===== src/rtl/flit_pkt_tracker.sv =====
// Per-VC packet-boundary tracker: a registered pass-through stage that marks sop/eop,
// checks id/req consistency within a packet and counts completed packets per VC.

module flit_vc_state #(
  parameter int CNT_W = 16
) (
  input  logic             clk,
  input  logic             rst,
  input  logic             hit,
  input  logic [1:0]       id,
  input  logic [4:0]       req,
  input  logic [3:0]       hdr_fmt,
  input  logic [7:0]       hdr_total,
  output logic             sop,
  output logic             eop,
  output logic             err_seq,
  output logic [3:0]       fmt,
  output logic [CNT_W-1:0] cnt
);
  typedef enum logic {IDLE, BODY} state_t;

  state_t     state_q, state_d;
  logic [7:0] rem_q, rem_d;
  logic [3:0] fmt_q;
  logic [1:0] id_q;
  logic [4:0] req_q;

  // Flags describe the flit currently offered on this VC; they only matter when hit.
  always_comb begin
    state_d = state_q;
    rem_d   = rem_q;
    sop     = 1'b0;
    eop     = 1'b0;
    err_seq = 1'b0;
    fmt     = fmt_q;
    case (state_q)
      IDLE: begin
        sop = 1'b1;
        fmt = hdr_fmt;
        eop = (hdr_total == 8'd1);
        if (hit && hdr_total != 8'd1) begin
          state_d = BODY;
          rem_d   = hdr_total - 8'd1;
        end
      end
      BODY: begin
        eop     = (rem_q == 8'd1);
        err_seq = (id != id_q) || (req != req_q);
        if (hit) begin
          rem_d = rem_q - 8'd1;
          if (rem_q == 8'd1) state_d = IDLE;
        end
      end
      default: state_d = IDLE;
    endcase
  end

  always_ff @(posedge clk or posedge rst) begin
    if (rst) begin
      state_q <= IDLE;
      rem_q   <= '0;
      fmt_q   <= '0;
      id_q    <= '0;
      req_q   <= '0;
      cnt     <= '0;
    end else begin
      state_q <= state_d;
      rem_q   <= rem_d;
      if (hit && state_q == IDLE) begin
        fmt_q <= hdr_fmt;
        id_q  <= id;
        req_q <= req;
      end
      if (hit && eop) cnt <= cnt + CNT_W'(1);
    end
  end
endmodule

module flit_pkt_tracker #(
  parameter int NUM_VCS = 2,
  parameter int WORD_W  = 32,
  parameter int CNT_W   = 16,
  parameter int VC_W    = (NUM_VCS > 1) ? $clog2(NUM_VCS) : 1
) (
  input  logic                     clk,
  input  logic                     rst,
  input  logic                     in_valid,
  output logic                     in_ready,
  input  logic [VC_W-1:0]          in_vc,
  input  logic [1:0]               in_id,
  input  logic [4:0]               in_req,
  input  logic [WORD_W-1:0]        in_payload,
  output logic                     out_valid,
  input  logic                     out_ready,
  output logic [VC_W-1:0]          out_vc,
  output logic [1:0]               out_id,
  output logic [4:0]               out_req,
  output logic [WORD_W-1:0]        out_payload,
  output logic                     out_sop,
  output logic                     out_eop,
  output logic [3:0]               out_fmt,
  output logic                     err_fmt,
  output logic                     err_seq,
  output logic [NUM_VCS*CNT_W-1:0] pkt_cnt
);
  localparam int NV2 = 1 << VC_W;

  localparam logic [3:0] FMT_LONG_READ   = 4'd0;
  localparam logic [3:0] FMT_LONG_WRITE  = 4'd1;
  localparam logic [3:0] FMT_MEM_RESP    = 4'd2;
  localparam logic [3:0] FMT_MSG         = 4'd3;
  localparam logic [3:0] FMT_SWITCH_CFG  = 4'd4;
  localparam logic [3:0] FMT_SHORT_READ  = 4'd5;
  localparam logic [3:0] FMT_SHORT_WRITE = 4'd6;

  if (WORD_W < 32) begin : g_bad_width
    $error("flit_pkt_tracker: WORD_W must be >= 32");
  end

  typedef struct packed {
    logic [VC_W-1:0]   vc;
    logic [1:0]        id;
    logic [4:0]        req;
    logic [WORD_W-1:0] payload;
    logic              sop;
    logic              eop;
    logic [3:0]        fmt;
    logic              err_fmt;
    logic              err_seq;
  } out_flit_t;

  logic       xfer;
  logic [3:0] hdr_fmt;
  logic [7:0] len7, len4, hdr_total;

  assign in_ready = !out_valid || out_ready;
  assign xfer     = in_valid && in_ready;
  assign hdr_fmt  = in_payload[31:28];

  // A zero length field encodes the maximum length of that field.
  assign len7 = (in_payload[6:0] == 7'd0) ? 8'd128 : {1'b0, in_payload[6:0]};
  assign len4 = (in_payload[3:0] == 4'd0) ? 8'd16  : {4'b0, in_payload[3:0]};

  always_comb begin
    hdr_total = 8'd1;
    case (hdr_fmt)
      FMT_LONG_READ:   hdr_total = 8'd2;
      FMT_LONG_WRITE:  hdr_total = 8'd2 + len7;
      FMT_MEM_RESP,
      FMT_MSG:         hdr_total = 8'd1 + len7;
      FMT_SWITCH_CFG,
      FMT_SHORT_READ:  hdr_total = 8'd1;
      FMT_SHORT_WRITE: hdr_total = 8'd1 + len4;
      default:         hdr_total = 8'd1;
    endcase
  end

  logic [NV2-1:0]      vc_sop, vc_eop, vc_err_seq;
  logic [NV2-1:0][3:0] vc_fmt;

  for (genvar v = 0; v < NV2; v++) begin : g_vc
    if (v < NUM_VCS) begin : g_live
      localparam logic [VC_W-1:0] VID = VC_W'(v);
      flit_vc_state #(.CNT_W(CNT_W)) u_vc (
        .clk       (clk),
        .rst       (rst),
        .hit       (xfer && in_vc == VID),
        .id        (in_id),
        .req       (in_req),
        .hdr_fmt   (hdr_fmt),
        .hdr_total (hdr_total),
        .sop       (vc_sop[v]),
        .eop       (vc_eop[v]),
        .err_seq   (vc_err_seq[v]),
        .fmt       (vc_fmt[v]),
        .cnt       (pkt_cnt[v*CNT_W +: CNT_W])
      );
    end else begin : g_pad
      // Unreachable VC codes when NUM_VCS is not a power of two.
      assign vc_sop[v]     = 1'b0;
      assign vc_eop[v]     = 1'b0;
      assign vc_err_seq[v] = 1'b0;
      assign vc_fmt[v]     = 4'd0;
    end
  end

  out_flit_t out_d, out_q;

  always_comb begin
    out_d         = '0;
    out_d.vc      = in_vc;
    out_d.id      = in_id;
    out_d.req     = in_req;
    out_d.payload = in_payload;
    out_d.sop     = vc_sop[in_vc];
    out_d.eop     = vc_eop[in_vc];
    out_d.fmt     = vc_fmt[in_vc];
    out_d.err_fmt = vc_sop[in_vc] && (hdr_fmt >= 4'd7);
    out_d.err_seq = vc_err_seq[in_vc];
  end

  always_ff @(posedge clk or posedge rst) begin
    if (rst) begin
      out_valid <= 1'b0;
      out_q     <= '0;
    end else if (xfer) begin
      out_valid <= 1'b1;
      out_q     <= out_d;
    end else if (out_ready) begin
      out_valid <= 1'b0;
    end
  end

  assign out_vc      = out_q.vc;
  assign out_id      = out_q.id;
  assign out_req     = out_q.req;
  assign out_payload = out_q.payload;
  assign out_sop     = out_q.sop;
  assign out_eop     = out_q.eop;
  assign out_fmt     = out_q.fmt;
  assign err_fmt     = out_q.err_fmt;
  assign err_seq     = out_q.err_seq;
endmodule


===== config.mk =====
export PLATFORM = ihp-sg13g2
export DESIGN_NAME = flit_pkt_tracker
export DESIGN_NICKNAME = d
export VERILOG_FILES = /design/src/rtl/flit_pkt_tracker.sv
export SDC_FILE = /design/constraint.sdc
export NUM_CORES = 1
export LEC_CHECK = 0
export BUFFER_PORTS_ARGS = -buffer_cell sg13g2_buf_4
export CAP_MARGIN = 10
export CELL_PAD_IN_SITES_DETAIL_PLACEMENT = 1
export CELL_PAD_IN_SITES_GLOBAL_PLACEMENT = 1
export CORE_MARGIN = 22
export CORE_UTILIZATION = 45
export DETAILED_ROUTE_END_ITERATION = 8
export PLACE_DENSITY_LB_ADDON = 0.1
export SLEW_MARGIN = 0
export SYNTH_ARGS = -nofsm -noshare
export SYNTH_HDL_FRONTEND = slang
export SYNTH_SLANG_ARGS = --single-unit

===== constraint.sdc =====
create_clock -name clk -period 4 [get_ports clk]
set_clock_uncertainty 0.2 [all_clocks]
set_input_delay 0.8 -clock clk [delete_from_list [all_inputs] [get_ports clk]]
set_output_delay 0.8 -clock clk [all_outputs]
set_load 0.02 [all_outputs]

== After elaboration in Yosys (flattened, before gate mapping) ==
Index checks and enable logic that the tools add are counted.
Storage, ports and cells
  register bits: 121
  latch bits: 0
  memory bits (writable): 0
  ROM bits: 0
  bits of input ports: 44
  output and inout bits: 82
  memories kept: 0
Operators by class
  $add $sub $neg: 8
  $mul: 0
  divide/modulo/power cells: 0
  order comparisons: 2
  equal/unequal tests: 16
  shifts and indexed selects: 0
  multiplexer cells: 35
  bitwise logic cells: 3
  reduce and logical (&&, ||, !) cells: 21
Operators by type and width (number)
  $mux 8: 5
  $add 16x1->16 const B: 2
  $pmux 8 s2: 2
  $pmux 8 s4: 1
  $eq 8x1->1 const B: 3
  $sub 8x1->8 const B: 3
  $mux 1: 18
  $mux 4: 4
  $logic_and 1x1->1: 10
  $ne 5x5->1: 2
  $add 1x8->8 const A: 1
  $add 2x8->8 const A: 1
  $eq 4x2->1 const B: 2
  $logic_not 4->1: 2
  $ne 2x1->1 const B: 4
  $ne 8x1->1 const B: 1
  $pmux 1 s2: 4
  $logic_not 7->1: 1
  $add 1x5->6 const A: 1
  $mux 5: 1
  $eq 4x1->1 const B: 1
  $eq 4x3->1 const B: 1
  $ge 4x3->1 const B: 1
  $ne 2x2->1: 2
  7 further kinds: 12

== Longest topological paths before layout ==
Gate-level depths: netlist of the first run.
  word-level depth: 8
  gate-level depth with buffers: 10
  depth with buffers taken out: 7

== Modules after synthesis ==
A second synthesis of the first run with hierarchy kept.
Unflattened totals
  cell total of the unflattened synthesis: 576
  area total of the unflattened synthesis: 11272.5 um2
By module, submodules not included
  flit_vc_state: times used 2, cells an instance 197, area an instance 3570.6 um2, sequential area each 1763.6 um2
  flit_pkt_tracker: times used 1, cells an instance 182, area an instance 4131.4 um2, sequential area each 2400.5 um2

== Least setup slack after synthesis of the first run ==
No wires, ideal clock.
  kind: input-to-reg
  from: input out_ready
  to: register g_vc[1].g_live.u_vc.cnt[15]
  library setup time: 0.124 ns
  arrival: 1.851 ns
  required time: 3.676 ns
  setup slack: 1.825 ns
  stages on the path: 10
  cells stage by stage: nand2b_2 -> and2_1 -> buf_4 -> and2_1 -> buf_4 -> nand3_1 -> nor2_2 -> buf_8 -> nand4_1 -> xnor2_1
Between the ends
  word-level cells in the longest chain between the ends: 4
RTL lines
  start: declaration: line 94  | input logic out_ready,
  $logic_or 1x1->1: line 136  | assign in_ready = !out_valid || out_ready;
  $logic_and 1x1->1: line 137  | assign xfer = in_valid && in_ready;
  $logic_and 1x1->1: line 167  | .hit (xfer && in_vc == VID),
  $logic_and 1x1->1: line 74  | if (hit && eop) cnt <= cnt + CNT_W'(1);
  end signal: assignment: line 74
  end: declaration: line 18  | output logic [CNT_W-1:0] cnt
Every way passes these cells.
A chain may end at the register's enable or synchronous reset.

== Worst setup path after layout of the first run ==
  from: input in_payload[29]
  to: register g_vc[1].g_live.u_vc.cnt[15]
Between the ends
  word-level cells in the longest chain between the ends: 6
  elaborated cells on any way between the ends: 10
  those cells by class: eq/ne (5); mux (2); reduce/logical (3)
RTL lines
  start: declaration: line 92  | input logic [WORD_W-1:0] in_payload,
  $eq 4x2->1: line 146  | case (hdr_fmt)
  $reduce_or 2->1: line 146
  $pmux 8 s4 *: line 146
  $eq 8x1->1 *: line 40  | eop = (hdr_total == 8'd1);
  $pmux 1 s2 *: line 36  | case (state_q)
  $logic_and 1x1->1 *: line 74
Mark *: on every way between the ends. The rest lies on a longest branch, timed or not.

==> results.sh, run 1 <==
export IMPL_postCtsResizedCells=0
export IMPL_drt_iter0_drc=207
export IMPL_antennaDiodeCount=0
export IMPL_final_layout_size_suffix_gt1_share_pct=26.0
export IMPL_path_max_fanout=8
export IMPL_cts_buffers=49
export IMPL_endpoint="g_vc[1].g_live.u_vc.cnt[15]"
export IMPL_comb_power_share_pct=12.1
export IMPL_internal_power_w=0.00334
export IMPL_startpoint="in_payload[29]"
export IMPL_synth_commonest_cells="dfrbpq_1, mux2_1, o21ai_1"
export IMPL_drv_fanout=1
export IMPL_ctsHoldBuffers=0
export IMPL_tightest_slew_ps=292
export IMPL_powerDensity_mw_per_mm2=296
export IMPL_r2r_end="g_vc[1].g_live.u_vc.cnt[15]"
export IMPL_port_buffers=125
export IMPL_area_delta_synth_final_pct=30.8
export IMPL_vias=4663
export IMPL_slew_headroom_pct=88.4
export IMPL_design_core_area_mm2=0.0233
export IMPL_synth_warning_count=1
export IMPL_dr_pass1_iters=4
export IMPL_antenna_found_initial=0
export IMPL_fp_dieArea_mm2=0.0394
export IMPL_postSynthCellCount=546
export IMPL_p_seq_share_pct=48.0
export IMPL_wl_mm=24.4
export IMPL_reg2reg_slack_ps=2200
export IMPL_synth_area_leaders="dfrbpq_1, mux2_1, xnor2_1"
export IMPL_arrival_ps=2190
export IMPL_postSynthAreaPerCell_um2=19.7
export IMPL_max_cap_viol_count=0
export IMPL_criticalPathCategory="input port to flip-flop"
export IMPL_cp_start_kind="input port"
export IMPL_finalWeightedCongestion=0.546
export IMPL_cts_sinks=121
export IMPL_drc=0
export IMPL_cts_max_level=5
export IMPL_synth_cell_types=36
export IMPL_num_rows=40
export IMPL_fmaxAchievable_ghz=0.467
export IMPL_synth_ff_type="dfrbpq_1"
export IMPL_power_frac_clock_pct=39.9
export IMPL_p_leak_nw=634
export IMPL_p_total_w=0.00416
export IMPL_clockBufferDepth=3
export IMPL_fin_crit_sh_pct=53.5
export IMPL_period_needed_ps=2140
export IMPL_setup_viol=0
export IMPL_ys_seq_area_share_pct=55.1
export IMPL_ant_nets=0
export IMPL_syn_area_mm2=0.0108
export IMPL_yosysTopAreaCellShare_pct=55.1
export IMPL_dr_wl_metal4_um=212
export IMPL_clock_latency_ps=370
export IMPL_grt_max_degree=17
export IMPL_syn_nets=590
export IMPL_nWellTaps=0
export IMPL_worstSetupEndpointType="flip-flop"
export IMPL_cp_required_ps=4050
export IMPL_p_sw_share_pct=19.6
export IMPL_wl_metal2_mm=13.1
export IMPL_hp_class="flip-flop to flip-flop"
export IMPL_nNetsFinal=781
export IMPL_dp_slack_ps=1500
export IMPL_synth_most_common_cell="dfrbpq_1"
export IMPL_violations="max-fanout violations"
export IMPL_synth_area_leader_cell="dfrbpq_1"
export IMPL_cts_setup_buffers=0
export IMPL_cts_tree="built"
export IMPL_reg2reg_from="g_vc[1].g_live.u_vc.rem_q[1]"
export IMPL_cts_root_buf="buf_8"
export IMPL_initial_utilization_pct=46.2
export IMPL_via_per_inst=6.28
export IMPL_r2r_cells=8
export IMPL_fin_ws_ps=1860
export IMPL_grt_pass1_vias=5183
export IMPL_hold_violations=0
export IMPL_ir_drop_mv=4.28
export IMPL_io_pins=126
export IMPL_fill_cells=1376
export IMPL_gr_total_overflow=0
export IMPL_fin_setup_tns_ps=0
export IMPL_place_hpwl_mm=18.4
export IMPL_utilization_pct=60.4
export IMPL_rsz0062_at_grt="false"
export IMPL_p_switching_w=0.000816
export IMPL_wl_per_cell_um=32.9
export IMPL_grt_first_pass_wirelength_mm=37.8
export IMPL_die_h_um=199
export IMPL_grt_use_total_pct=8.45
export IMPL_metal3_length_mm=11.1
export IMPL_maxSlewViolCount=0
export IMPL_clk_transition_reported_paths_ps=20
export IMPL_die_w_um=199
export IMPL_status="complete, but fails checks"
export IMPL_ys_ff_latch=121
==> stage by stage <==
step / hold WS, ps / cells / cell area, um^2
floorplan: 61.4 / 546 / 10800
global placement: 72.2 / 686 / 12500
detailed placement: 79.2 / 686 / 12500
CTS: 87.2 / 742 / 14100
global route: 105 / 742 / 14100
finish: 83.3 / 742 / 14100
==> layout make-up <==
type	count	area, um^2	area share (%)
clock inverters	7	38.1	0.271
inverters	13	72.6	0.516
flip-flops and latches	121	5930	42.1
multi-input cells	379	4360	31.0
repair buffers	173	2160	15.4
clock buffers	49	1500	10.7
==> power by group through the flow <==
| stage | clock network [W] | logic (W) | registers (W) |
|---|---|---|---|
| 6_report | 0.00166 | 0.000503 | 0.00200 |
| 5_1_grt | 0.00174 | 0.000549 | 0.00202 |
| 4_1_cts | 0.00168 | 0.000510 | 0.00200 |
| 3_5_place_dp | 0 | 0.000504 | 0.00201 |
| 3_3_place_gp | 0 | 0.000488 | 0.00200 |
| 2_1_floorplan | 0 | 0.000250 | 0.00204 |
==> worst max-delay path, cell delays in order <==
cell and delay [ps]:
buf_4 70, buf_1 150, nand2b_2 70, a21oi_2 130, o21ai_1 170, nand3_1 170
nor2_2 150, buf_1 190, nand4_1 160, xnor2_1 110
==> registers in the layout, indices dropped and copies added, names as in the netlist, 4 cells and up <==
name and flops:
g_vc.g_live.u_vc.cnt 32, out_payload 32, g_vc.g_live.u_vc.rem_q 16, g_vc.g_live.u_vc.req_q 10
g_vc.g_live.u_vc.fmt_q 8, out_req 5, g_vc.g_live.u_vc.id_q 4, out_fmt 4
==> layer usage <==
layer   share of wire (%)  GRT usage, %
Metal2                 54          21.2
Metal3                 46          13.5
Metal4               0.87             0
Metal5                  0             0
==> cells by family (layout without fill, tap and decap cells) <==
logic type                count (synthesis)  in the layout  share of synthesized area (%)
and+or+nand+nor                         180            180                           15.5
AOI/OAI and AO/OA                        90             90                           8.31
xor gates and xnor gates                 50             50                           6.75
muxes                                    59             59                           10.0
DFF                                     121            121                           55.1
buffers and inverters                    46            242                           4.35
==> cell usage in the layout (no fill, tap or decap), drive strengths merged <==
master,count
a21o,6
a21oi,22
a221oi,7
a22oi,7
and2,18
and3,4
and4,4
buf,222
dfrbpq,121
inv,20
mux2,59
nand2,48
nand2b,8
nand3,29
nand3b,1
nand4,10
nor2,17
nor2b,7
nor3,14
nor4,12
o21ai,48
or2,6
or3,2
xnor2,39
xor2,11
==> worst min path at each step <==
stage	from	endpoint	slack [ps]	cells past startpoint
after floorplan	g_vc[1].g_live.u_vc.fmt_q[3]	g_vc[1].g_live.u_vc.fmt_q[3]	60	2
after global placement	g_vc[0].g_live.u_vc.fmt_q[2]	g_vc[0].g_live.u_vc.fmt_q[2]	70	2
after detailed placement	g_vc[1].g_live.u_vc.cnt[15]	g_vc[1].g_live.u_vc.cnt[15]	80	1
after CTS	g_vc[0].g_live.u_vc.fmt_q[3]	g_vc[0].g_live.u_vc.fmt_q[3]	90	2
after global routing	g_vc[0].g_live.u_vc.fmt_q[2]	g_vc[0].g_live.u_vc.fmt_q[2]	100	2
final	g_vc[1].g_live.u_vc.cnt[15]	g_vc[1].g_live.u_vc.cnt[15]	80	1
Note: power is estimated with default switching activity, not from simulation.
==> inputs of run 2 (changes only) <==
clock period = 2 ns   (was 4 ns; I/O delays follow)
==> results.sh, run 2 (synthesized netlist as in run 1, its figures left out) <==
export IMPL_hp_class="input port to flip-flop"
export IMPL_period_needed_ps=1770
export IMPL_worst_path_max_delay_cell="dlygate4sd3_1"
export IMPL_tightest_slew_ps=306
export IMPL_cts_setup_buffers=0
export IMPL_die_h_um=199
export IMPL_grt_pass1_vias=5251
export IMPL_final_layout_size_suffix_gt1_share_pct=26.1
export IMPL_maxSlewViolCount=0
export IMPL_grt_use_total_pct=8.40
export IMPL_cts_root_buf="buf_8"
export IMPL_utilization_pct=61.3
export IMPL_final_common_cell="buf_4"
export IMPL_p_leak_nw=613
export IMPL_p_seq_share_pct=48.0
export IMPL_clockBufferDepth=3
export IMPL_place_inst=697
export IMPL_worstSetupEndpointType="flip-flop"
export IMPL_finalWeightedCongestion=0.558
export IMPL_cp_required_ps=2040
export IMPL_slew_headroom_pct=87.8
export IMPL_ir_drop_mv=9.93
export IMPL_drc=0
export IMPL_fmaxAchievable_ghz=0.566
export IMPL_p_switching_w=0.00163
export IMPL_area_delta_synth_final_pct=32.7
export IMPL_dr_wl_metal4_um=362
export IMPL_via_per_inst=6.32
export IMPL_nNetsFinal=799
export IMPL_antenna_found_initial=0
export IMPL_postCtsResizedCells=0
export IMPL_arrival_ps=1810
export IMPL_io_pins=126
export IMPL_initial_utilization_pct=46.2
export IMPL_cts_buffers=49
export IMPL_place_hpwl_mm=18.6
export IMPL_clock_latency_ps=370
export IMPL_grt_first_pass_wirelength_mm=37.7
export IMPL_ant_nets=0
export IMPL_fin_crit_sh_pct=88.4
export IMPL_violations="max-fanout violations"
export IMPL_gr_total_overflow=0
export IMPL_vias=4805
export IMPL_cts_max_level=5
export IMPL_max_cap_viol_count=0
export IMPL_num_rows=40
export IMPL_rsz0062_at_grt="false"
export IMPL_criticalPathCategory="input port to flip-flop"
export IMPL_status="complete, but fails checks"
export IMPL_p_total_w=0.00833
export IMPL_design_core_area_mm2=0.0233
export IMPL_wl_mm=24.4
export IMPL_slowest_delay_ps=360
export IMPL_die_w_um=199
export IMPL_cts_tree="built"
export IMPL_ctsHoldBuffers=6
export IMPL_wl_per_cell_um=32.1
export IMPL_comb_power_share_pct=12.2
export IMPL_drt_iter0_drc=238
export IMPL_antennaDiodeCount=0
export IMPL_clk_transition_reported_paths_ps=20
export IMPL_port_buffers=125
export IMPL_crit_chain="dlygate4sd3_1 -> buf_4 -> nand2_1 -> nor2_2 -> and4_1 -> buf_1 -> nand4_1 -> xnor2_1"
export IMPL_dr_pass1_iters=4
export IMPL_fin_cells=760
export IMPL_grt_max_degree=17
export IMPL_setup_viol=0
export IMPL_p_sw_share_pct=19.6
export IMPL_hold_violations=0
export IMPL_powerDensity_mw_per_mm2=584
export IMPL_cp_start_kind="input port"
export IMPL_path_max_fanout=8
export IMPL_nWellTaps=0
export IMPL_cts_sinks=121
export IMPL_drv_fanout=1
export IMPL_internal_power_w=0.00670
export IMPL_fp_dieArea_mm2=0.0394
export IMPL_wl_metal2_mm=13.1
export IMPL_power_frac_clock_pct=39.8
export IMPL_fin_setup_tns_ps=0
export IMPL_metal3_length_mm=11.0
export IMPL_layout_common_cells="buf_4, dfrbpq_1, mux2_1, buf_1, o21ai_1"
==> run 2: changes by cell type in the layout (fill, tap and decap cells not counted), sizes merged <==
cell / previous run / this run
buf: 222 / 233
dlygate4sd3: 0 / 7
==> run 2: worst paths after layout <==
kind | startpoint | to | slack (ps) | depth (start not counted)
max in group asynchronous | rst | g_vc[1].g_live.u_vc.rem_q[6] | 990 | 4
min reg2reg | g_vc[1].g_live.u_vc.cnt[15] | g_vc[1].g_live.u_vc.cnt[15] | 80 | 1
min in group asynchronous | rst | out_payload[24] | 70 | 2
max | in_valid | g_vc[0].g_live.u_vc.cnt[6] | 230 | 8
min | in_payload[25] | out_payload[25] | 30 | 2
max reg2reg | g_vc[1].g_live.u_vc.rem_q[5] | g_vc[1].g_live.u_vc.cnt[8] | 320 | 8
==> run 2: layout make-up <==
type,instances,area (um^2)
Clock buffer,49,1500
Clock inverter,7,38.1
Fill cell,1409,9020
Inverter,13,74.4
Multi-Input combinational cell,379,4360
Sequential cell,121,5930
Timing Repair Buffer,191,2370
==> run 2: power by group through the flow <==
stage	clock, W	combinational, W	sequential [W]
after floorplan	0	0.000501	0.00406
after global placement	0	0.000982	0.00400
after detailed placement	0	0.00101	0.00402
after CTS	0.00335	0.00103	0.00400
after global routing	0.00346	0.00111	0.00403
final	0.00331	0.00102	0.00400
==> run 2: per-stage QoR <==
step / hold slack [ps] / setup slack, ps / cell area, um^2
2_1_floorplan: 61.4 / 131 / 10800
3_3_place_gp: 73.0 / 151 / 12600
3_5_place_dp: 76.6 / 65.5 / 12600
4_1_cts: 0.380 / 245 / 14300
5_1_grt: 0.0228 / 131 / 14300
6_report: 28.3 / 233 / 14300
==> run 2: worst max-delay path: cells and delay by family <==
kind	cells	cell delay, ps
buf+inv	3	650
simple gates	4	630
xor+xnor	1	130
==> run 2: routing by layer <==
layer / GRT usage, % / up-vias / part of all wire (%)
Metal1: - / 2433 / -
Metal4: 0.159 / 0 / 1.5
Metal3: 13.1 / 65 / 45
Metal5: 0 / - / 0
Metal2: 21.3 / 2307 / 54
